`src/rtl/arith_pkg.sv`:
```
// Shared arithmetic constants and elaboration-time helpers for the
// carry-lookahead adder family.
package arith_pkg;

   localparam int CLA_GROUP = 4;

   // Legal widths are whole numbers of lookahead groups.
   function automatic bit check_width(input int width);
      return (width >= CLA_GROUP) && ((width % CLA_GROUP) == 0);
   endfunction

endpackage

```
`src/rtl/cla_group4.sv`:
```
// 4-bit carry-lookahead group: flat lookahead for the internal carries,
// plus group propagate/generate for the next lookahead level.
module cla_group4
   import arith_pkg::*;
(
   input  logic [3:0] a,
   input  logic [3:0] b,
   input  logic       cin,
   output logic [3:0] s,
   output logic       cout,
   output logic       p_grp,
   output logic       g_grp
);

   logic [3:0] w_p;
   logic [3:0] w_g;
   logic [3:0] w_c;

   assign w_p = a ^ b;
   assign w_g = a & b;

   // Each carry is a two-level sum of products, so no ripple inside the group.
   assign w_c[0] = cin;
   assign w_c[1] = w_g[0] | (w_p[0] & cin);
   assign w_c[2] = w_g[1] | (w_p[1] & w_g[0]) | (w_p[1] & w_p[0] & cin);
   assign w_c[3] = w_g[2] | (w_p[2] & w_g[1]) | (w_p[2] & w_p[1] & w_g[0])
                 | (w_p[2] & w_p[1] & w_p[0] & cin);

   assign p_grp = &w_p;
   assign g_grp = w_g[3] | (w_p[3] & w_g[2]) | (w_p[3] & w_p[2] & w_g[1])
                | (w_p[3] & w_p[2] & w_p[1] & w_g[0]);

   assign cout = g_grp | (p_grp & cin);
   assign s    = w_p ^ w_c;

endmodule

```
`src/rtl/adder_4bit.sv`:
```
// Unsigned adder {carry, sum} = dataA + dataB built from 4-bit lookahead
// groups, with an optional output register stage and a valid flag.
module adder_4bit
   import arith_pkg::*;
#(
   parameter int WIDTH   = 4,
   parameter int OUT_REG = 1
) (
   input  logic             clk,
   input  logic             rst,
   input  logic [WIDTH-1:0] dataA,
   input  logic [WIDTH-1:0] dataB,
   input  logic             in_valid,
   output logic [WIDTH-1:0] sum,
   output logic             carry,
   output logic             out_valid
);

   localparam int N_GRP = WIDTH / CLA_GROUP;

   generate
      if (!check_width(WIDTH)) begin : g_bad_width
         $error("adder_4bit: WIDTH must be a positive multiple of 4");
      end
   endgenerate

   logic [WIDTH-1:0] w_sum;
   logic [N_GRP:0]   w_carry;
   logic [N_GRP-1:0] w_gp;
   logic [N_GRP-1:0] w_gg;
   logic [N_GRP-1:0] w_cout;
   logic             w_unused;

   assign w_carry[0] = 1'b0;

   // Inter-group carries come from group P/G, so the per-group cout is
   // redundant here; it only feeds the unused sink below.
   genvar gi;
   generate
      for (gi = 0; gi < N_GRP; gi++) begin : g_grp
         cla_group4 u_grp (
            .a     (dataA[gi*CLA_GROUP +: CLA_GROUP]),
            .b     (dataB[gi*CLA_GROUP +: CLA_GROUP]),
            .cin   (w_carry[gi]),
            .s     (w_sum[gi*CLA_GROUP +: CLA_GROUP]),
            .cout  (w_cout[gi]),
            .p_grp (w_gp[gi]),
            .g_grp (w_gg[gi])
         );
         assign w_carry[gi+1] = w_gg[gi] | (w_gp[gi] & w_carry[gi]);
      end
   endgenerate

   assign w_unused = ^{w_cout, clk, rst};

   generate
      if (OUT_REG != 0) begin : g_reg
         logic [WIDTH-1:0] r_sum;
         logic             r_carry;
         logic             r_valid;

         // Reset wins over in_valid; results only update on a valid pair.
         always_ff @(posedge clk) begin
            if (rst) begin
               r_sum   <= '0;
               r_carry <= 1'b0;
               r_valid <= 1'b0;
            end else begin
               r_valid <= in_valid;
               if (in_valid) begin
                  r_sum   <= w_sum;
                  r_carry <= w_carry[N_GRP];
               end
            end
         end

         assign sum       = r_sum;
         assign carry     = r_carry;
         assign out_valid = r_valid;
      end else begin : g_comb
         assign sum       = w_sum;
         assign carry     = w_carry[N_GRP];
         assign out_valid = in_valid;
      end
   endgenerate

endmodule

```
`config.mk`:
```
export PLATFORM = ihp-sg13g2
export DESIGN_NAME = adder_4bit
export DESIGN_NICKNAME = d
export VERILOG_FILES = /design/src/rtl/arith_pkg.sv /design/src/rtl/cla_group4.sv /design/src/rtl/adder_4bit.sv
export SDC_FILE = /design/constraint.sdc
export NUM_CORES = 1
export LEC_CHECK = 0
export ABC_AREA = 1
export BUFFER_PORTS_ARGS = -buffer_cell sg13g2_buf_2
export CORE_AREA = 35 35 98 101
export DETAILED_ROUTE_END_ITERATION = 6
export DIE_AREA = 0 0 133 136
export GPL_TIMING_DRIVEN = 0
export PLACE_DENSITY = 0.5
export SETUP_SLACK_MARGIN = 0.15
export SYNTH_ARGS = -nofsm -noshare
export SYNTH_HDL_FRONTEND = slang
export SYNTH_HIERARCHICAL = 1
export SYNTH_SLANG_ARGS = --single-unit
```
`constraint.sdc`:
```
create_clock -name clk -period 1.5 [get_ports clk]
set_input_delay 0.075 -clock clk [delete_from_list [all_inputs] [get_ports clk]]
set_output_delay 0.075 -clock clk [all_outputs]
set_load 0.02 [all_outputs]
```
==> results by group, run 1 <==
Synth
  • Warning count from the yosys run: 4
  • Post-synthesis cell area: 912.6 um^2
  • Average footprint of a synthesized cell: ~12 um^2
  • Number of standard cells after synthesis: 78

Worst setup path
  • Buffers and inverters on the worst path: 2
  • Most numerous cell on the critical path: sg13g2_nand2_1
  • Worst r2r path cells: 3
  • Worst EP arrival: 0.73 ns
  • Crit Path Class: primary input to flip-flop
  • Worst-path cell chain: buf_2 -> nand2_2 -> nor2b_2 -> nand2_1 -> nand2_1 -> nand3_1 -> nand2_1 -> inv_1 -> nand2_1 -> nand2_1 -> nor2b_2
  • Worst path top cell family by delay: simple AND/OR/NAND/NOR gates
  • Startpoint class of the critical path: primary input
  • Maximum fanout count along the critical path: 3
  • Instance count on the critical path: 11
  • Highest-delay cell along the critical path: sg13g2_nor2b_2
  • Largest stage delay, worst path: 0.14 ns
  • Required @ worst endpoint: 1.53 ns
  • Endpoint kind of the worst setup timing path: flip-flop

Routing
  • Vias per inst: between 4 and 5
  • Initial DRT Pass Iterations: 3
  • Detailed router's first-iteration violation count: 6
  • Detailed-route via count: approximately 440
  • Post-detailed-route wirelength per cell: ~17 um
  • DRC: 0
  • Drt total wl: 1693 um
  • Number of antenna-violating nets in the routed design: 0

STA
  • Relative slew slack: 0.9497
  • Total count of hold-check failures in the final report: 0
  • Max Freq: around 1.4 GHz
  • Share of the clock period used by the worst path after layout: 0.4689
  • Post-Route Skew: 0 ns
  • Transition time at the pin with the least slew margin: roughly 0.13 ns
  • Final slew viol count: 0
  • Unrepaired setup endpoints after global routing: no
  • Final setup viols: 0
  • Final worst path period need: 0.7034 ns
  • Worst path setup slack after routing: 0.7966 ns
  • Pins over their fanout limit: 0
  • Setup_tns: 0 ns
  • WHS: 0.05955 ns

Clock tree
  • Inserted Clock Buffers: 3
  • Number of resized instances in the post-cts repair step: 0
  • CTS sink cnt: 6
  • # hold bufs at CTS: 0
  • Clock tree from TritonCTS: done
  • Clock Root Buffer: sg13g2_buf_2
  • Max Buffers Root-to-Sink: 2
  • Number of buffers inserted to repair setup after CTS: 0
  • Maximum level of the CTS H-tree: 1
  • Clock network latency to the later pin of the worst-skew pair: 0.14 ns
  • CTS clk-pin slew, worst paths: roughly 0.040 ns

Floorplanning
  • Vert. Die Dim: 136 um
  • Placeable core region: 0.003803 mm^2
  • DIE AREA: 0.01809 mm^2
  • Die extent in x: between 100 and 150 um
  • Floorplan row count: 16
  • Initial core utilization: 0.2400
  • # IOs: 17
  • Tapcell Cnt: 0

Layout
  • Synthesis-to-layout area growth: 22.86%
  • Area of all placed cells without fillers: 0.001121 mm^2
  • Layout cell share with drive strength beyond 1: 0.3922
  • Ant diodes: 0
  • Leading cell types in the layout, fill and taps excluded: sg13g2_nand2_1, sg13g2_buf_2, sg13g2_inv_1
  • Core occupancy in the finished layout: 0.2948
  • Number of standard cells in the final layout excluding fillers: around 100
  • Fill cells: 285
  • Total number of nets in the final design: 115

Global routing
  • Remaining Overflow, GRT: 0
  • Largest net degree at the start of global routing: 7
  • Number of global-route vias before repair: around 470
  • First-pass GRT wire length: roughly 2600 um
  • Total Routing Usage GR: 0.01378
  • Initial antenna violation count: 0

Min path
  • Hold Path Cell Cnt: 2
  • Classification of the worst-slack hold path: primary input to flip-flop

Placement
  • Placer's final routability congestion estimate: 0.4909
  • Number of port buffers: 16
  • Worst slack, placed: 0.6434 ns
  • Dpl hpwl: 1521 um
  • Number of placed cells counting well taps: 99
  • Placed Area: 0.001094 mm^2

Power
  • Leak: 168.3 nW
  • Post-layout total power: roughly 0.41 mW
  • VDD IR-drop max: 0.0007093 V
  • Total power divided by cell area: 362.7 mW/mm^2

Outcome
  • Result of the run: completed

Flow run
  • Max cap viols: 0
worst paths after layout:
path / start / end / slack, ns
worst max-delay path: dataB[1] / sum[3] / 0.80
worst min-delay path: rst / out_valid / 0.06
worst max register to register: carry / carry / 1.04
worst min register to register: sum[1] / sum[1] / 0.36
area by class of cell:
type	count	area, um^2	area share
timing repair buffer	16	145.2	0.1294
tie	7	50.80	0.04531
multi-input combinational	51	484.4	0.4320
inverter	19	119.8	0.1068
clock buffer	3	27.22	0.02427
sequential	6	293.9	0.2621
worst register-to-register path, stage by stage, from the launching register on:
cell and delay [ns]:
sg13g2_dfrbpq_1 0.19, sg13g2_inv_1 0.04, sg13g2_nand2_2 0.03, sg13g2_nor2b_2 0.08
sequential cells by signal, summed over array words and instances, names as in the netlist:
register,flops
carry,1
out_valid,1
sum,4
power breakdown:
| part | internal [mW] | switching, mW | total (mW) |
|---|---|---|---|
| sequential | 0.230 | 0.00290 | 0.233 |
| clock | 0.0392 | 0.0356 | 0.0750 |
| combinational | 0.0459 | 0.0526 | 0.0986 |
routing by layer:
layer,wire (um),global-route usage,up-vias
Metal1,-,-,267
Metal2,708,0.02688,174
Metal3,972,0.02795,2
Metal4,12,0,0
Metal5,0,0,-
(Power assumes the default switching activity.)
==> run 2: changes to the inputs <==
clock period = 0.8 ns   (was 1.5 ns; I/O delays follow)
==> results by group, run 2 (synthesis results as in run 1) <==
Power
  • Clock group share of total power: 0.178 (-0.006)
  • VDD IR-drop max: 0.002298 V (+220%)
  • Fraction of power spent switching nets: 0.2279 (+0.003846)
  • Combinational share of power: 0.265 (+0.023)
  • Total power divided by cell area: 650.2 mW/mm^2 (+79%)
  • Post-layout total power: 0.7857 mW (+93%)
  • P_sw: 0.1790 mW (+96%)
  • Internal power contribution: 0.6065 mW (+92%)
  • Sequential group share of total power: 0.557 (-0.016)
  • Leak: 162.6 nW (-3.4%)

Clock tree
  • Maximum level of the CTS H-tree: 1 (unchanged)
  • Clock Root Buffer: sg13g2_buf_2
  • Clock network latency to the later pin of the worst-skew pair: 0.14 ns (about the same)
  • CTS clk-pin slew, worst paths: 0.04 ns (about the same)
  • CTS sink cnt: 6 (unchanged)
  • Inserted Clock Buffers: 3 (unchanged)
  • Max Buffers Root-to-Sink: 2 (unchanged)
  • Clock tree from TritonCTS: done

Layout
  • Max FFs per register: 4 (unchanged)
  • Layout cell share with drive strength beyond 1: 0.4762 (+0.08403)
  • Fill cells: 288 (+1.1%)
  • Area of all placed cells without fillers: 0.001208 mm^2 (+7.8%)
  • Ant diodes: 0 (unchanged)
  • Total number of nets in the final design: 118 (+2.6%)
  • Most frequent standard cell in the layout excluding fill and tap cells: sg13g2_buf_2
  • Core occupancy in the finished layout: 0.3177 (+0.02290)
  • Synthesis-to-layout area growth: 32.41%
  • Leading cell types in the layout, fill and taps excluded: sg13g2_buf_2, sg13g2_inv_1, sg13g2_nand2_2

Global routing
  • Largest net degree at the start of global routing: 7 (unchanged)
  • Total Routing Usage GR: 0.01373 (-0.00005535)
  • First-pass GRT wire length: 2635 um (+2.5%)
  • Initial antenna violation count: 0 (unchanged)
  • Number of global-route vias before repair: 481 (+3.4%)
  • Remaining Overflow, GRT: 0 (unchanged)

Floorplanning
  • Floorplan row count: 16 (unchanged)
  • Die extent in x: 133 um (unchanged)
  • Initial core utilization: 0.2400 (unchanged)
  • DIE AREA: 0.01809 mm^2 (unchanged)
  • Tapcell Cnt: 0 (unchanged)
  • Placeable core region: 0.003803 mm^2 (unchanged)
  • Vert. Die Dim: 136 um (unchanged)
  • # IOs: 17 (unchanged)

Worst setup path
  • Startpoint class of the critical path: primary input
  • Endpoint kind of the worst setup timing path: flip-flop
  • Worst EP arrival: 0.64 ns (-0.09 ns)
  • Maximum fanout count along the critical path: 3 (unchanged)
  • Crit Path Class: primary input to flip-flop
  • Required @ worst endpoint: 0.83 ns (-0.70 ns)

STA
  • Final worst path period need: around 0.6 ns
  • Final slew viol count: 0 (unchanged)
  • Pins over their fanout limit: 0 (unchanged)
  • Max Freq: 1.661 GHz
  • Transition time at the pin with the least slew margin: 0.1129 ns (-0.01331 ns)
  • Worst path setup slack after routing: 0.1978 ns (-0.5988 ns)
  • Relative slew slack: 0.9550 (+0.005307)
  • Share of the clock period used by the worst path after layout: 0.7527
  • Total count of hold-check failures in the final report: 0 (unchanged)
  • Final setup viols: 0 (unchanged)
  • Post-Route Skew: 0 ns (unchanged)
  • Unrepaired setup endpoints after global routing: yes
  • WHS: 0.02233 ns (-0.03721 ns)

Outcome
  • Result of the run: completed

Placement
  • Worst slack, placed: -0.02064 ns (-0.6640 ns)
  • Placer's final routability congestion estimate: 0.4887 (-0.45%)
  • Placed Area: 0.001098 mm^2 (+0.33%)
  • Number of port buffers: 16 (unchanged)
  • Dpl hpwl: 1518 um (-0.19%)

Routing
  • Initial DRT Pass Iterations: 3 (unchanged)
  • Detailed router's first-iteration violation count: 10 (+4)
  • Drt total wl: 1771 um (+4.6%)
  • Detailed-route via count: 447 (+0.90%)
  • Vias per inst: 4.257 (-2.0%)
  • DRC: 0 (unchanged)
  • Post-detailed-route wirelength per cell: 16.87 um (+1.6%)
  • Number of antenna-violating nets in the routed design: 0 (unchanged)

Flow run
  • Max cap viols: 0 (unchanged)

Min path
  • Classification of the worst-slack hold path: primary input to flip-flop
## run 2: cell count changes in the layout (fill, tap and decap cells not counted)
cell / previous run / this run
sg13g2_buf_1: 0 / 3
sg13g2_buf_2: 19 / 17
sg13g2_buf_8: 0 / 2
sg13g2_nand2_1: 19 / 12
sg13g2_nand2_2: 8 / 15
sg13g2_nor2_1: 6 / 3
sg13g2_nor2_2: 2 / 5
## run 2: area by class of cell
class / count / area (um^2) / share of cell area
clock buffer: 3 / 27.22 / 0.02252
tie: 7 / 50.80 / 0.04204
inverter: 19 / 119.8 / 0.09910
timing repair buffer: 19 / 196.0 / 0.1622
sequential: 6 / 293.9 / 0.2432
multi-input combinational: 51 / 520.7 / 0.4309
## run 2: worst paths after layout
check	end	start	cells after the start	slack, ns
setup / recovery	sum[3]	dataA[1]	12	0.20
hold / removal	out_valid	rst	2	0.02
setup reg to reg	sum[0]	sum[0]	3	0.34
hold reg to reg	sum[1]	sum[1]	3	0.36
## run 2: metal layers
layer | global-route usage | vias up | wire (um)
Metal1 | - | 274 | -
Metal2 | 0.02713 | 169 | 786
Metal3 | 0.02756 | 4 | 965
Metal4 | 0 | 0 | 18
Metal5 | 0 | - | 0
## run 2: worst max-delay path, stage by stage
cell            delay (ns)
sg13g2_buf_2          0.07
sg13g2_nand2_2        0.04
sg13g2_nor2b_2        0.10
sg13g2_nand2_1        0.07
sg13g2_nand2_2        0.05
sg13g2_nand2_2        0.05
sg13g2_nand2_2        0.03
sg13g2_nand2_1        0.05
sg13g2_inv_1          0.04
sg13g2_nand2_2        0.04
sg13g2_nand2_2        0.03
sg13g2_nor2b_2        0.03
## run 2: power groups by stage
stage	sequential [mW]	clock, mW	combinational, mW
6_report	0.437	0.140	0.208
5_1_grt	0.438	0.158	0.232
3_3_place_gp	0.442	0	0.187
4_1_cts	0.438	0.149	0.190
2_1_floorplan	0.455	0	0.116
3_5_place_dp	0.442	0	0.188
## run 2: stage by stage
stage	std cells	setup TNS [ns]
finish	105	0
global route	105	0
CTS	103	0
detailed placement	99	-0.02064
global placement	99	-0.006486
floorplan	83	0
## run 2: what timing repair did
item / CTS / global route
setup buffers: 1 / 2
setup endpoints to repair: 1 / 4
hold buffers: 0 / 0
pin swaps: 0 / 6
resized for setup: 0 / 11
==> run 3: changes to the inputs <==
ABC_AREA = 0   (was 1)
PLACE_DENSITY = 0.47   (was 0.5)
==> results by group, run 3 <==
Floorplanning
  • Die extent in x: 133 um (unchanged)
  • Initial core utilization: 0.2056 (-0.03435)
  • DIE AREA: 0.01809 mm^2 (unchanged)
  • Placeable core region: 0.003803 mm^2 (unchanged)
  • Floorplan row count: 16 (unchanged)
  • # IOs: 17 (unchanged)
  • Vert. Die Dim: 136 um (unchanged)
  • Tapcell Cnt: 0 (unchanged)

Placement
  • Placer's final routability congestion estimate: 0.4881 (-0.12%)
  • Number of port buffers: 16 (unchanged)
  • Number of placed cells counting well taps: 80 (-19%)
  • Placed Area: 992.5 um^2 (-9.6%)
  • Dpl hpwl: 1509 um (-0.59%)

Routing
  • Post-detailed-route wirelength per cell: 21.49 um (+27%)
  • DR WL Metal4: 5 um (-72%)
  • Length of routed Metal3 wiring: 977 um (+1.2%)
  • Drt total wl: 1870 um (+5.6%)
  • DRC: 0 (unchanged)
  • Detailed router's first-iteration violation count: 21 (+11)
  • Initial DRT Pass Iterations: 4 (+1)
  • Detailed-route via count: 420 (-6.0%)
  • Metal2 Routed Length: 887 um (+13%)
  • Vias per inst: 4.828 (+13%)
  • Number of antenna-violating nets in the routed design: 0 (unchanged)

Worst setup path
  • Largest stage delay, worst path: 0.14 ns (+0.04 ns)
  • Endpoint kind of the worst setup timing path: flip-flop
  • Maximum fanout count along the critical path: 7 (+4)
  • Startpoint class of the critical path: primary input
  • Highest-delay cell along the critical path: sg13g2_a21o_1
  • FF-to-FF Start: sum[1]
  • Most numerous cell on the critical path: sg13g2_a22oi_1
  • Worst-path cell chain: buf_2 -> a22oi_1 -> a21o_1 -> a22oi_1 -> xnor2_1 -> nand2_1 -> a21oi_1
  • Crit Path Class: primary input to flip-flop
  • Launching element of the worst setup path: dataB[1]
  • Worst EP arrival: 0.71 ns (+0.07 ns)
  • Required @ worst endpoint: 0.82 ns (about the same)

Outcome
  • Result of the run: completed

STA
  • Final slew viol count: 0 (unchanged)
  • Transition time at the pin with the least slew margin: 0.1677 ns (+0.05482 ns)
  • Final worst path period need: 0.6928 ns (+0.09066 ns)
  • WHS: 0.05777 ns (+0.03543 ns)
  • Post-Route Skew: 0 ns (unchanged)
  • Share of the clock period used by the worst path after layout: 0.8661 (+0.1133)
  • Final setup viols: 0 (unchanged)
  • Total count of hold-check failures in the final report: 0 (unchanged)
  • Unrepaired setup endpoints after global routing: yes
  • Relative slew slack: 0.9331 (-0.02186)
  • Pins over their fanout limit: 0 (unchanged)
  • Max Freq: 1.443 GHz (-13%)

Clock tree
  • Maximum level of the CTS H-tree: 1 (unchanged)
  • CTS clk-pin slew, worst paths: 0.04 ns (about the same)
  • Clock network latency to the later pin of the worst-skew pair: 0.14 ns (about the same)
  • Max Buffers Root-to-Sink: 2 (unchanged)
  • Clock tree from TritonCTS: done
  • Inserted Clock Buffers: 3 (unchanged)
  • Clock Root Buffer: sg13g2_buf_2
  • # hold bufs at CTS: 0 (unchanged)
  • CTS sink cnt: 6 (unchanged)

Layout
  • Core occupancy in the finished layout: 0.2877 (-0.03006)
  • Layout cell share with drive strength beyond 1: 0.2644 (-0.2118)
  • Leading cell types in the layout, fill and taps excluded: sg13g2_buf_2, sg13g2_a21oi_1, sg13g2_xnor2_1
  • Most frequent standard cell in the layout excluding fill and tap cells: sg13g2_buf_2
  • Number of standard cells in the final layout excluding fillers: 87 (-17%)
  • Synthesis-to-layout area growth: 39.91%
  • Ant diodes: 0 (unchanged)
  • Max FFs per register: 4 (unchanged)
  • Total number of nets in the final design: 100 (-15%)
  • Area of all placed cells without fillers: 0.001094 mm^2 (-9.5%)

Global routing
  • Remaining Overflow, GRT: 0 (unchanged)
  • Total Routing Usage GR: 0.01478 (+0.001052)
  • First-pass GRT wire length: 2815 um (+6.8%)
  • Initial antenna violation count: 0 (unchanged)
  • Number of global-route vias before repair: 473 (-1.7%)
  • Largest net degree at the start of global routing: 9 (+2)

Synth
  • Warning count from the yosys run: 4 (unchanged)
  • Post-synthesis cell area: 782.0 um^2 (-14%)
  • Average footprint of a synthesized cell: 14.22 um^2 (+22%)
  • Number of standard cells after synthesis: 55 (-29%)

Power
  • Leak: 171.7 nW (+5.5%)
  • VDD IR-drop max: 0.001950 V (-15%)
  • Total power divided by cell area: 687.7 mW/mm^2 (+5.8%)

Min path
  • Classification of the worst-slack hold path: primary input to flip-flop
  • Startpoint of the lowest-slack hold path: rst

Flow run
  • Max cap viols: 0 (unchanged)
==> run 3: power breakdown <==
part           internal, mW  switching (mW)  total (mW)
clock network        0.0735          0.0653       0.139
registers             0.434         0.00641       0.441
logic                0.0870          0.0858       0.173
total                 0.595           0.157       0.752
==> run 3: worst paths after layout <==
kind	cells past startpoint	slack (ns)	to
worst max-delay path	7	0.11	sum[3]
worst min-delay path	2	0.06	sum[0]
worst max register to register	2	0.35	sum[1]
worst min register to register	2	0.30	carry
==> run 3: cell type report <==
type                    instances  area [um^2]
fillers                       277         2709
flip-flops and latches          6        293.9
plain buffers                   1        23.59
multi-input cells              44        446.3
clock buffers                   3        27.22
tie cells                      10        72.58
repair buffers                 21        219.5
inverters                       2        10.89
==> run 3: metal layers <==
| layer | GRT usage | vias to the layer above | share of wire |
|---|---|---|---|
| Metal5 | 0 | - | 0 |
| Metal4 | 0 | 0 | 0.0027 |
| Metal3 | 0.02814 | 2 | 0.52 |
| Metal2 | 0.03119 | 176 | 0.47 |
| Metal1 | - | 242 | - |
==> run 3: per-stage QoR <==
step	setup WS, ns	power (mW)	TNS, ns
floorplan	0.1184	0.5394	0
global placement	-0.09387	0.6020	-0.09387
detailed placement	-0.08926	0.6034	-0.08926
CTS	0.09801	0.7546	0
global route	0.06906	0.7905	0
finish	0.1072	0.7525	0
==> run 3: what timing repair did <==
item                                   CTS  global route
pin swaps                                6            10
setup buffers                            4             0
endpoints found under the hold margin    0             0
resized for setup                        3             3
setup endpoints to repair                1             4
==> run 3: worst max-delay path: cells and delay by family <==
kind,cells,cell delay (ns)
AO/OA/AOI/OAI,4,0.42
XOR/XNOR,1,0.11
buffers and inverters,1,0.09
AND/OR/NAND/NOR,1,0.06
